## src/rtl/snake_pkg.sv

```systemverilog
// Headings, sequencer state codes and default playfield size shared by the
// snake sequencer, renderer and turn logic.
package snake_pkg;

  localparam int GRID_W_DEFAULT = 80;
  localparam int GRID_H_DEFAULT = 60;

  typedef enum logic [1:0] {
    DIR_RIGHT = 2'b00,
    DIR_UP    = 2'b01,
    DIR_LEFT  = 2'b10,
    DIR_DOWN  = 2'b11
  } dir_t;

  typedef enum logic [2:0] {
    ST_IDLE     = 3'd0,
    ST_INIT     = 3'd1,
    ST_WAIT_TIK = 3'd2,
    ST_SHIFT    = 3'd3,
    ST_HEAD     = 3'd4,
    ST_OVER     = 3'd5
  } state_t;

  // SHIFT starts with one setup cycle, then alternates read / write per segment.
  typedef enum logic [1:0] {
    PH_SETUP = 2'd0,
    PH_READ  = 2'd1,
    PH_WRITE = 2'd2
  } shift_phase_t;

  // Opposite headings differ only in the axis-sign bit (right<->left, up<->down).
  function automatic logic is_opposite(input dir_t a, input dir_t b);
    return (a ^ b) == 2'b10;
  endfunction

endpackage

```

## src/rtl/snake_next_head.sv

```systemverilog
// Combinational next-head cell and wall check; up decrements y, down increments y.
module snake_next_head
  import snake_pkg::*;
#(
  parameter int GRID_W = GRID_W_DEFAULT,
  parameter int GRID_H = GRID_H_DEFAULT
) (
  input  logic [6:0] head_x,
  input  logic [6:0] head_y,
  input  dir_t       dir,
  output logic [6:0] next_x,
  output logic [6:0] next_y,
  output logic       wall
);

  logic [7:0] sum_x;
  logic [7:0] sum_y;

  // 8-bit arithmetic so 0-1 shows up as bit 7 set instead of wrapping to a legal cell.
  always_comb begin
    sum_x = {1'b0, head_x};
    sum_y = {1'b0, head_y};
    case (dir)
      DIR_RIGHT: sum_x = {1'b0, head_x} + 8'd1;
      DIR_LEFT:  sum_x = {1'b0, head_x} - 8'd1;
      DIR_UP:    sum_y = {1'b0, head_y} - 8'd1;
      DIR_DOWN:  sum_y = {1'b0, head_y} + 8'd1;
    endcase
    wall   = sum_x[7] | sum_y[7] | (sum_x >= 8'(GRID_W)) | (sum_y >= 8'(GRID_H));
    next_x = sum_x[6:0];
    next_y = sum_y[6:0];
  end

endmodule

```

## src/rtl/snake_move_sequencer.sv

```systemverilog
// Snake move sequencer: builds the initial body, then on each game tick shifts the
// body RAM one slot toward the tail, checks walls/self-collision and writes the new head.
module snake_move_sequencer
  import snake_pkg::*;
#(
  parameter int SNAKE_LENGTH_BIT = 6,
  parameter int GRID_W           = GRID_W_DEFAULT,
  parameter int GRID_H           = GRID_H_DEFAULT,
  parameter int INIT_LENGTH      = 3
) (
  input  logic                        clock_25,
  input  logic                        reset,
  input  logic                        start,
  input  logic                        game_tik,
  input  logic [1:0]                  direction,
  input  logic [6:0]                  fruit_x,
  input  logic [6:0]                  fruit_y,
  input  logic [6:0]                  body_rd_x,
  input  logic [6:0]                  body_rd_y,
  output logic [SNAKE_LENGTH_BIT-1:0] body_addr,
  output logic                        body_we,
  output logic [6:0]                  body_wr_x,
  output logic [6:0]                  body_wr_y,
  output logic [6:0]                  snake_head_x,
  output logic [6:0]                  snake_head_y,
  output logic [SNAKE_LENGTH_BIT-1:0] snake_length,
  output logic                        fruit_eaten,
  output logic                        game_over,
  output logic                        busy,
  output logic [2:0]                  current_state
);

  localparam logic [SNAKE_LENGTH_BIT-1:0] SEG_ONE  = SNAKE_LENGTH_BIT'(1);
  localparam logic [SNAKE_LENGTH_BIT-1:0] LEN_MAX  = '1;
  localparam logic [SNAKE_LENGTH_BIT-1:0] INIT_LEN = SNAKE_LENGTH_BIT'(INIT_LENGTH);
  localparam logic [6:0]                  CENTER_X = 7'(GRID_W / 2);
  localparam logic [6:0]                  CENTER_Y = 7'(GRID_H / 2);

  state_t                      state;
  state_t                      state_nxt;
  shift_phase_t                phase;
  dir_t                        heading;
  dir_t                        eff_dir;
  logic [SNAKE_LENGTH_BIT-1:0] idx;
  logic [SNAKE_LENGTH_BIT-1:0] top;
  logic [6:0]                  next_head_x;
  logic [6:0]                  next_head_y;
  logic [6:0]                  calc_x;
  logic [6:0]                  calc_y;
  logic                        wall;
  logic                        grow;
  logic                        collide;
  logic                        len_grows;

  assign eff_dir   = is_opposite(dir_t'(direction), heading) ? heading : dir_t'(direction);
  assign len_grows = grow && (snake_length != LEN_MAX);
  assign top       = len_grows ? snake_length : snake_length - SEG_ONE;

  snake_next_head #(
    .GRID_W(GRID_W),
    .GRID_H(GRID_H)
  ) u_next_head (
    .head_x(snake_head_x),
    .head_y(snake_head_y),
    .dir   (eff_dir),
    .next_x(calc_x),
    .next_y(calc_y),
    .wall  (wall)
  );

  always_ff @(posedge clock_25) begin
    if (reset) state <= ST_IDLE;
    else       state <= state_nxt;
  end

  always_comb begin
    state_nxt = state;
    case (state)
      ST_IDLE:     if (start) state_nxt = ST_INIT;
      ST_INIT:     if (idx == INIT_LEN - SEG_ONE) state_nxt = ST_WAIT_TIK;
      ST_WAIT_TIK: if (game_tik) state_nxt = wall ? ST_OVER : ST_SHIFT;
      ST_SHIFT: begin
        if ((phase == PH_SETUP && top == '0) || (phase == PH_WRITE && idx == SEG_ONE))
          state_nxt = ST_HEAD;
      end
      ST_HEAD:     state_nxt = collide ? ST_OVER : ST_WAIT_TIK;
      ST_OVER:     if (start) state_nxt = ST_INIT;
      default:     state_nxt = ST_IDLE;
    endcase
  end

  always_ff @(posedge clock_25) begin
    if (reset) begin
      idx          <= '0;
      phase        <= PH_SETUP;
      heading      <= DIR_RIGHT;
      next_head_x  <= '0;
      next_head_y  <= '0;
      grow         <= 1'b0;
      collide      <= 1'b0;
      snake_head_x <= '0;
      snake_head_y <= '0;
      snake_length <= '0;
    end else begin
      case (state)
        ST_IDLE, ST_OVER: idx <= '0;
        ST_INIT: begin
          idx <= idx + SEG_ONE;
          if (idx == INIT_LEN - SEG_ONE) begin
            heading      <= DIR_RIGHT;
            snake_length <= INIT_LEN;
            snake_head_x <= CENTER_X;
            snake_head_y <= CENTER_Y;
          end
        end
        ST_WAIT_TIK: begin
          if (game_tik) begin
            heading     <= eff_dir;
            next_head_x <= calc_x;
            next_head_y <= calc_y;
            grow        <= (calc_x == fruit_x) && (calc_y == fruit_y);
            collide     <= 1'b0;
            phase       <= PH_SETUP;
          end
        end
        ST_SHIFT: begin
          case (phase)
            PH_SETUP: begin
              idx   <= top;
              phase <= PH_READ;
            end
            PH_READ: phase <= PH_WRITE;
            default: begin
              // The tail slot (index length-1) is vacated this step, so it cannot be hit.
              if (idx < snake_length && body_rd_x == next_head_x && body_rd_y == next_head_y)
                collide <= 1'b1;
              idx   <= idx - SEG_ONE;
              phase <= PH_READ;
            end
          endcase
        end
        ST_HEAD: begin
          if (!collide) begin
            snake_head_x <= next_head_x;
            snake_head_y <= next_head_y;
            if (len_grows) snake_length <= snake_length + SEG_ONE;
          end
        end
        default: ;
      endcase
    end
  end

  always_comb begin
    body_addr     = '0;
    body_we       = 1'b0;
    body_wr_x     = '0;
    body_wr_y     = '0;
    busy          = 1'b0;
    fruit_eaten   = 1'b0;
    game_over     = 1'b0;
    current_state = state;
    case (state)
      ST_INIT: begin
        busy      = 1'b1;
        body_we   = 1'b1;
        body_addr = idx;
        body_wr_x = CENTER_X - 7'(idx);
        body_wr_y = CENTER_Y;
      end
      ST_SHIFT: begin
        busy = 1'b1;
        if (phase == PH_READ) begin
          body_addr = idx - SEG_ONE;
        end else if (phase == PH_WRITE) begin
          body_addr = idx;
          body_we   = 1'b1;
          body_wr_x = body_rd_x;
          body_wr_y = body_rd_y;
        end
      end
      ST_HEAD: begin
        busy        = 1'b1;
        fruit_eaten = grow;
        if (!collide) begin
          body_we   = 1'b1;
          body_wr_x = next_head_x;
          body_wr_y = next_head_y;
        end
      end
      ST_OVER: game_over = 1'b1;
      default: ;
    endcase
  end

endmodule

```

## config.mk

```make
export PLATFORM = ihp-sg13g2
export DESIGN_NAME = snake_move_sequencer
export DESIGN_NICKNAME = d
export VERILOG_FILES = /design/src/rtl/snake_pkg.sv /design/src/rtl/snake_next_head.sv /design/src/rtl/snake_move_sequencer.sv
export SDC_FILE = /design/constraint.sdc
export NUM_CORES = 1
export LEC_CHECK = 0
export BUFFER_PORTS_ARGS = -buffer_cell sg13g2_buf_1
export CORE_AREA = 18 18 155 158
export DETAILED_ROUTE_END_ITERATION = 10
export DIE_AREA = 0 0 173 176
export SYNTH_ARGS = -nofsm -noshare
export SYNTH_HDL_FRONTEND = slang
export SYNTH_SLANG_ARGS = --single-unit
```

## constraint.sdc

```tcl
create_clock -name clock_25 -period 1.94 [get_ports clock_25]
set_input_delay 0.388 -clock clock_25 [delete_from_list [all_inputs] [get_ports clock_25]]
set_output_delay 0.388 -clock clock_25 [all_outputs]
set_load 0.005 [all_outputs]
```

==> out/metrics.cfg, run 1 <==
[global_route]
track_usage_pct=7.806
grt_overflow=0
antenna_found_initial=0
grt_pass1_wl_um=27460
grt_max_degree=9
grt_pass1_vias=4226

[yosys]
yosysUniqueCellTypes=36
synth_xor_area_share_pct=10.71
muxShareOfSynthArea_pct=1.982
ys_seq_area_share_pct=32.78
synth_comb_area_leader=simple AND/OR/NAND/NOR gates
synth_ff_type=dfrbpq_1
ys_warn_count=1
synth-simple-area-share_pct=30.08
synth_cells=553
synth_compound_area_share_pct=15.97
ys_ff_latch=49
syn_area_per_cell_um2=13.24
syn-cell-area_um2=7323

[clocking]
cts_root_buffer=buf_4
max-clock-path-buffers=2
cts_hold_buf=0
cts.clk_slew.worst_paths_ps=50
numCtsBuffers=9
cts_sinks=49
tritoncts=built
clk_latency_ps=240
htree_num_levels=3

[setup_path]
worstPathRequired_ps=1550
cp_data_arrival_time_ps=1390
crit_path_max_fanout=8
crit_path_end_kind=output pin
start_kind=flip-flop
crit_type=flip-flop to output pin

[floorplan]
start_util_pct=39.48
core_area_um2=18550
die-area_um2=30450
taps=0
die_h_um=176
io_pins=81
dieWidth_um=173
num_rows=36

[flow_run]
max_cap_viol_count=0

[power]
ir_drop_v=0.007026
intPower_uw=2135
p_switching_uw=1052
pwr-share-comb_pct=35.9
switching_share_pct=33.00
p_leak_uw=0.6498
clkPwrFrac_pct=13.7
p_per_area_nw_per_um2=382.0
p_seq_share_pct=50.4

[run_status]
status=complete, no violations

[routing]
num_vias=4083
wl_per_cell_um=25.05
drc=0
drtIter0Drc=357
drt-total-wl_um=17410
ant_nets=0
routed_via_density=5.875
first_pass_iters=4

[finish]
drive_above_1_share_pct=3.309
antenna-diode-count=0
areaGrowthSynthToFinish_pct=13.95
nNetsFinal=724

[place]
hpwl_um=14320
io_buffers=80
gp_congestion=0.5440

[timing]
finalCriticalPeriod_ps=1782
setup-tns-final_ps=0
finalMaxSlewViolations=0
fmax_mhz=561.1
drv_fanout=0
slew_headroom_pct=86.35
hold_viol_final=0
holdWs_ps=335.0
fin_crit_sh_pct=91.87
finalSetupViolCount=0
rsz0062_at_grt=false
worst_pin_slew_ps=342.3
finClkSkew_ps=7.227

[hold_path]
hp-class=flip-flop to flip-flop

-- cell type report --
class	count	area, um2
clock buffer	9	130.6
clock inverter	7	38.10
fill	1222	10210
inverter	27	150.6
multi-input combinational	423	4313
sequential	49	2400
tie	49	355.6
timing repair buffer	131	956.2
-- through the flow --
step	setup slack [ps]	instance area, um2	power, uW	util, %	instances
4_1_cts	48.24	8323	3176	44.87	694
2_1_floorplan	364.2	7671	2413	-	601
5_1_grt	7.264	8344	3385	44.98	695
3_3_place_gp	137.5	8154	2730	43.96	678
6_report	157.6	8344	3187	44.98	695
3_5_place_dp	97.72	8154	2746	43.96	678
-- synth_stat cells (6+ instances only) --
cell      count  area (um2)
nor2_1       75       544.3
nand2_1      34       246.8
and3_1        7       88.91
a21oi_1      28       254.0
nand3_1      15       136.1
buf_4         6       87.09
o21ai_1      45       408.2
nand2b_1     11       99.79
nand4_1       7       76.20
or3_1         8       101.6
nor4_1        9       97.98
nor2b_1       8       72.58
a22oi_1      29       314.6
and2_1        7       63.50
a21o_1        6       76.20
buf_1        36       261.3
inv_1        25       136.1
xor2_1       23       333.8
nor3_1       40       362.9
xnor2_1      31       450.0
dfrbpq_1     49        2400
mux2_1        8       145.2
buf_2        10       90.72
a221oi_1      8       116.1
-- critical path, cell delays in order (launching register included) --
cell	delay, ps
dfrbpq_1	220
nor2b_2	190
nand3_1	160
nor2_1	150
buf_2	160
a22oi_1	80
o21ai_1	80
buf_1	120
-- flip-flops by register name, summed over array words and instances (netlist names) --
signal	flops
next_head_x	7
next_head_y	7
snake_head_x	7
snake_head_y	7
idx	6
snake_length	6
current_state	3
heading	2
phase	2
collide	1
grow	1
-- cell usage in the layout (no fill, tap or decap), drive strengths merged, types with 5 or more instances in the layout --
cell    instances
o21ai          45
dfrbpq         49
a221oi          8
and3            9
mux2            8
nand3b          5
nor3           41
a22oi          29
nor4           10
or2             5
nor2b           9
nor2           75
and2            7
buf           140
xnor2          31
nand4           7
nand3          15
or3             8
tiehi          49
nand2          35
a21oi          28
xor2           23
nand2b         11
inv            34
a21o            6
-- repair_timing --
item / CTS / global route
setup endpoints to repair: 0 / 17
resized for setup: 0 / 4
setup buffers: 0 / 1
-- cell families after synthesis --
| family | Yosys count |
|---|---|
| AND/OR/NAND/NOR | 245 |
| AO/OA/AOI/OAI | 116 |
| buffers and inverters | 80 |
| XOR/XNOR | 54 |
| flip-flops | 49 |
| multiplexers | 8 |
| other | 1 |
-- layer usage --
layer,routed length [um],global-route usage (%),part of all wire (%)
Metal3,8082,12.74,46
Metal2,8767,19.09,50
Metal5,0,0,0
Metal4,558,0.1948,3.2
-- power by group through the flow --
stage,Sequential (uW),Combinational [uW],Clock (uW)
after floorplan,1570,841,0
after global placement,1620,1110,0
after detailed placement,1630,1120,0
after CTS,1600,1130,446
after global routing,1620,1280,484
final,1610,1140,437
-- path summary, 6_finish.rpt --
path,startpoint,end,slack (ps),cells after the start
max,current_state[1]$_SDFFE_PP0P_,body_wr_x[3],160,7
max reg2reg,heading[0]$_SDFFE_PP0P_,grow$_SDFFE_PP0P_,240,8
min,snake_head_x[1]$_SDFFE_PP0P_,snake_head_x[1]$_SDFFE_PP0P_,330,2
min reg2reg,snake_head_x[1]$_SDFFE_PP0P_,snake_head_x[1]$_SDFFE_PP0P_,330,2
Note: power is estimated with default switching activity, not from simulation.
==> run 2, diff against run 1 <==
--- a/config.mk
+++ b/config.mk
@@ -6,9 +6,9 @@
 export NUM_CORES = 1
 export LEC_CHECK = 0
 export BUFFER_PORTS_ARGS = -buffer_cell sg13g2_buf_1
-export CORE_AREA = 18 18 155 158
+export CORE_AREA = 20 20 157 160
 export DETAILED_ROUTE_END_ITERATION = 10
-export DIE_AREA = 0 0 173 176
+export DIE_AREA = 0 0 177 180
 export SYNTH_ARGS = -nofsm -noshare
 export SYNTH_HDL_FRONTEND = slang
 export SYNTH_SLANG_ARGS = --single-unit
==> out/metrics.cfg, run 2 (synthesis results as in run 1) <==
[run_status]
status=complete, no violations

[place]
io_buffers=80
dp.cells=676
gp_congestion=0.5628
post_dp_cell_area_um2=8139
hpwl_um=15060
preCtsSetupSlack_ps=76.35

[setup_path]
reg2reg_to=grow$_SDFFE_PP0P_
cp_num_buf_inv=3
crit_path_cell_trace=nor2b_2, nand3_1, nor2_2, buf_1, a221oi_1, inv_1, buf_1
r2r_slack_ps=220
worstPathRequired_ps=1550
r2r_start=heading[0]$_SDFFE_PP0P_
cp_data_arrival_time_ps=1430
start_kind=flip-flop
crit_type=flip-flop to output pin
crit_family=simple AND/OR/NAND/NOR gates
r2r_cells=8
crit_path_end_kind=output pin
crit_path_max_fanout=6
worst_path_max_delay_cell=dfrbpq_1
cp_common_cell=buf_1
slowest_delay_ps=250

[routing]
ant_nets=0
first_pass_iters=4
drtIter0Drc=207
routed_via_density=5.925
wl_per_cell_um=26.18
drt-total-wl_um=18220
drc=0
num_vias=4124

[floorplan]
num_rows=36
die-area_um2=31860
taps=0
core_area_um2=18620
io_pins=81
start_util_pct=39.34
die_h_um=180
dieWidth_um=177

[finish]
nNetsFinal=725
drive_above_1_share_pct=3.448
postLayoutCellArea_um2=8355
stdcell_count=696
mostFrequentLayoutCells=129 x buf_1, 73 x nor2_1, 49 x dfrbpq_1, 49 x tiehi, 45 x o21ai_1
antenna-diode-count=0
final_common_cell=buf_1
areaGrowthSynthToFinish_pct=14.10

[power]
p_leak_uw=0.6527
p_per_area_nw_per_um2=381.0
ir_drop_v=0.008919

[flow_run]
max_cap_viol_count=0

[timing]
finClkSkew_ps=5.930
finalCriticalPeriod_ps=1814
fin_crit_sh_pct=93.49
setup_ws_ps=126.3
finalSetupViolCount=0
fmax_mhz=551.3
finalMaxSlewViolations=0
worst_pin_slew_ps=365.7
holdWs_ps=344.6
hold_viol_final=0
slew_headroom_pct=85.41
drv_fanout=0
setup-tns-final_ps=0

[global_route]
grt_pass1_wl_um=28440
grt_overflow=0
grt_max_degree=9
track_usage_pct=7.722
antenna_found_initial=0
grt_pass1_vias=4263

[hold_path]
hold_end=snake_head_x[1]$_SDFFE_PP0P_
holdPathStages=2
hp-start=snake_head_x[1]$_SDFFE_PP0P_
hp-class=flip-flop to flip-flop

[clocking]
tritoncts=built
cts_root_buffer=buf_4
clk_latency_ps=240
cts.clk_slew.worst_paths_ps=50
numCtsBuffers=9
cts_hold_buf=0
htree_num_levels=3
max-clock-path-buffers=2
cts_sinks=49

## run 2: repair_timing
item	CTS	global route
setup buffers	0	4
gates resized for setup	0	5
endpoints found under the setup margin	0	18
## run 2: layer usage
metal   routed length, um  up-vias  track usage, %
Metal5                  0        -               0
Metal4                745        0          0.5156
Metal3               8271       89           12.65
Metal2               9203     1864           18.34
Metal1                  -     2171               -
## run 2: worst max path at each step
stage / slack, ps / depth (start not counted) / from / endpoint
2_1_floorplan: 360 / 9 / direction[1] / grow$_SDFFE_PP0P_
3_3_place_gp: 140 / 10 / direction[1] / current_state[1]$_SDFFE_PP0P_
3_5_place_dp: 80 / 10 / direction[0] / grow$_SDFFE_PP0P_
4_1_cts: 7 / 7 / current_state[1]$_SDFFE_PP0P_ / body_wr_x[6]
5_1_grt: -10 / 8 / current_state[0]$_SDFFE_PP0P_ / body_addr[3]
6_report: 130 / 7 / current_state[2]$_SDFFE_PP0P_ / body_wr_y[2]
## run 2: layout make-up
class / instances / area (um2)
clock buffer: 9 / 130.6
clock inverter: 7 / 38.10
fill: 1234 / 10260
inverter: 27 / 150.6
multi-input combinational: 423 / 4316
sequential: 49 / 2400
tie: 49 / 355.6
timing repair buffer: 132 / 963.4
## run 2: tightest hold or removal path, cell delays in order, from the launching register on
cell and delay [ps]:
dfrbpq_1 210, a22oi_1 70, nor2_1 40
## run 2: stage by stage
| step | power [uW] | utilization [%] |
|---|---|---|
| finish | 3183 | 44.88 |
| detailed placement | 2746 | 43.72 |
| global route | 3376 | 44.88 |
| CTS | 3175 | 44.63 |
| floorplan | 2413 | - |
| global placement | 2727 | 43.72 |
## run 2: report_power, final
part           internal, uW  switching [uW]  total, uW
clock network           182             247        430
registers              1510            93.8       1600
logic                   442             707       1150
total                  2130            1050       3180
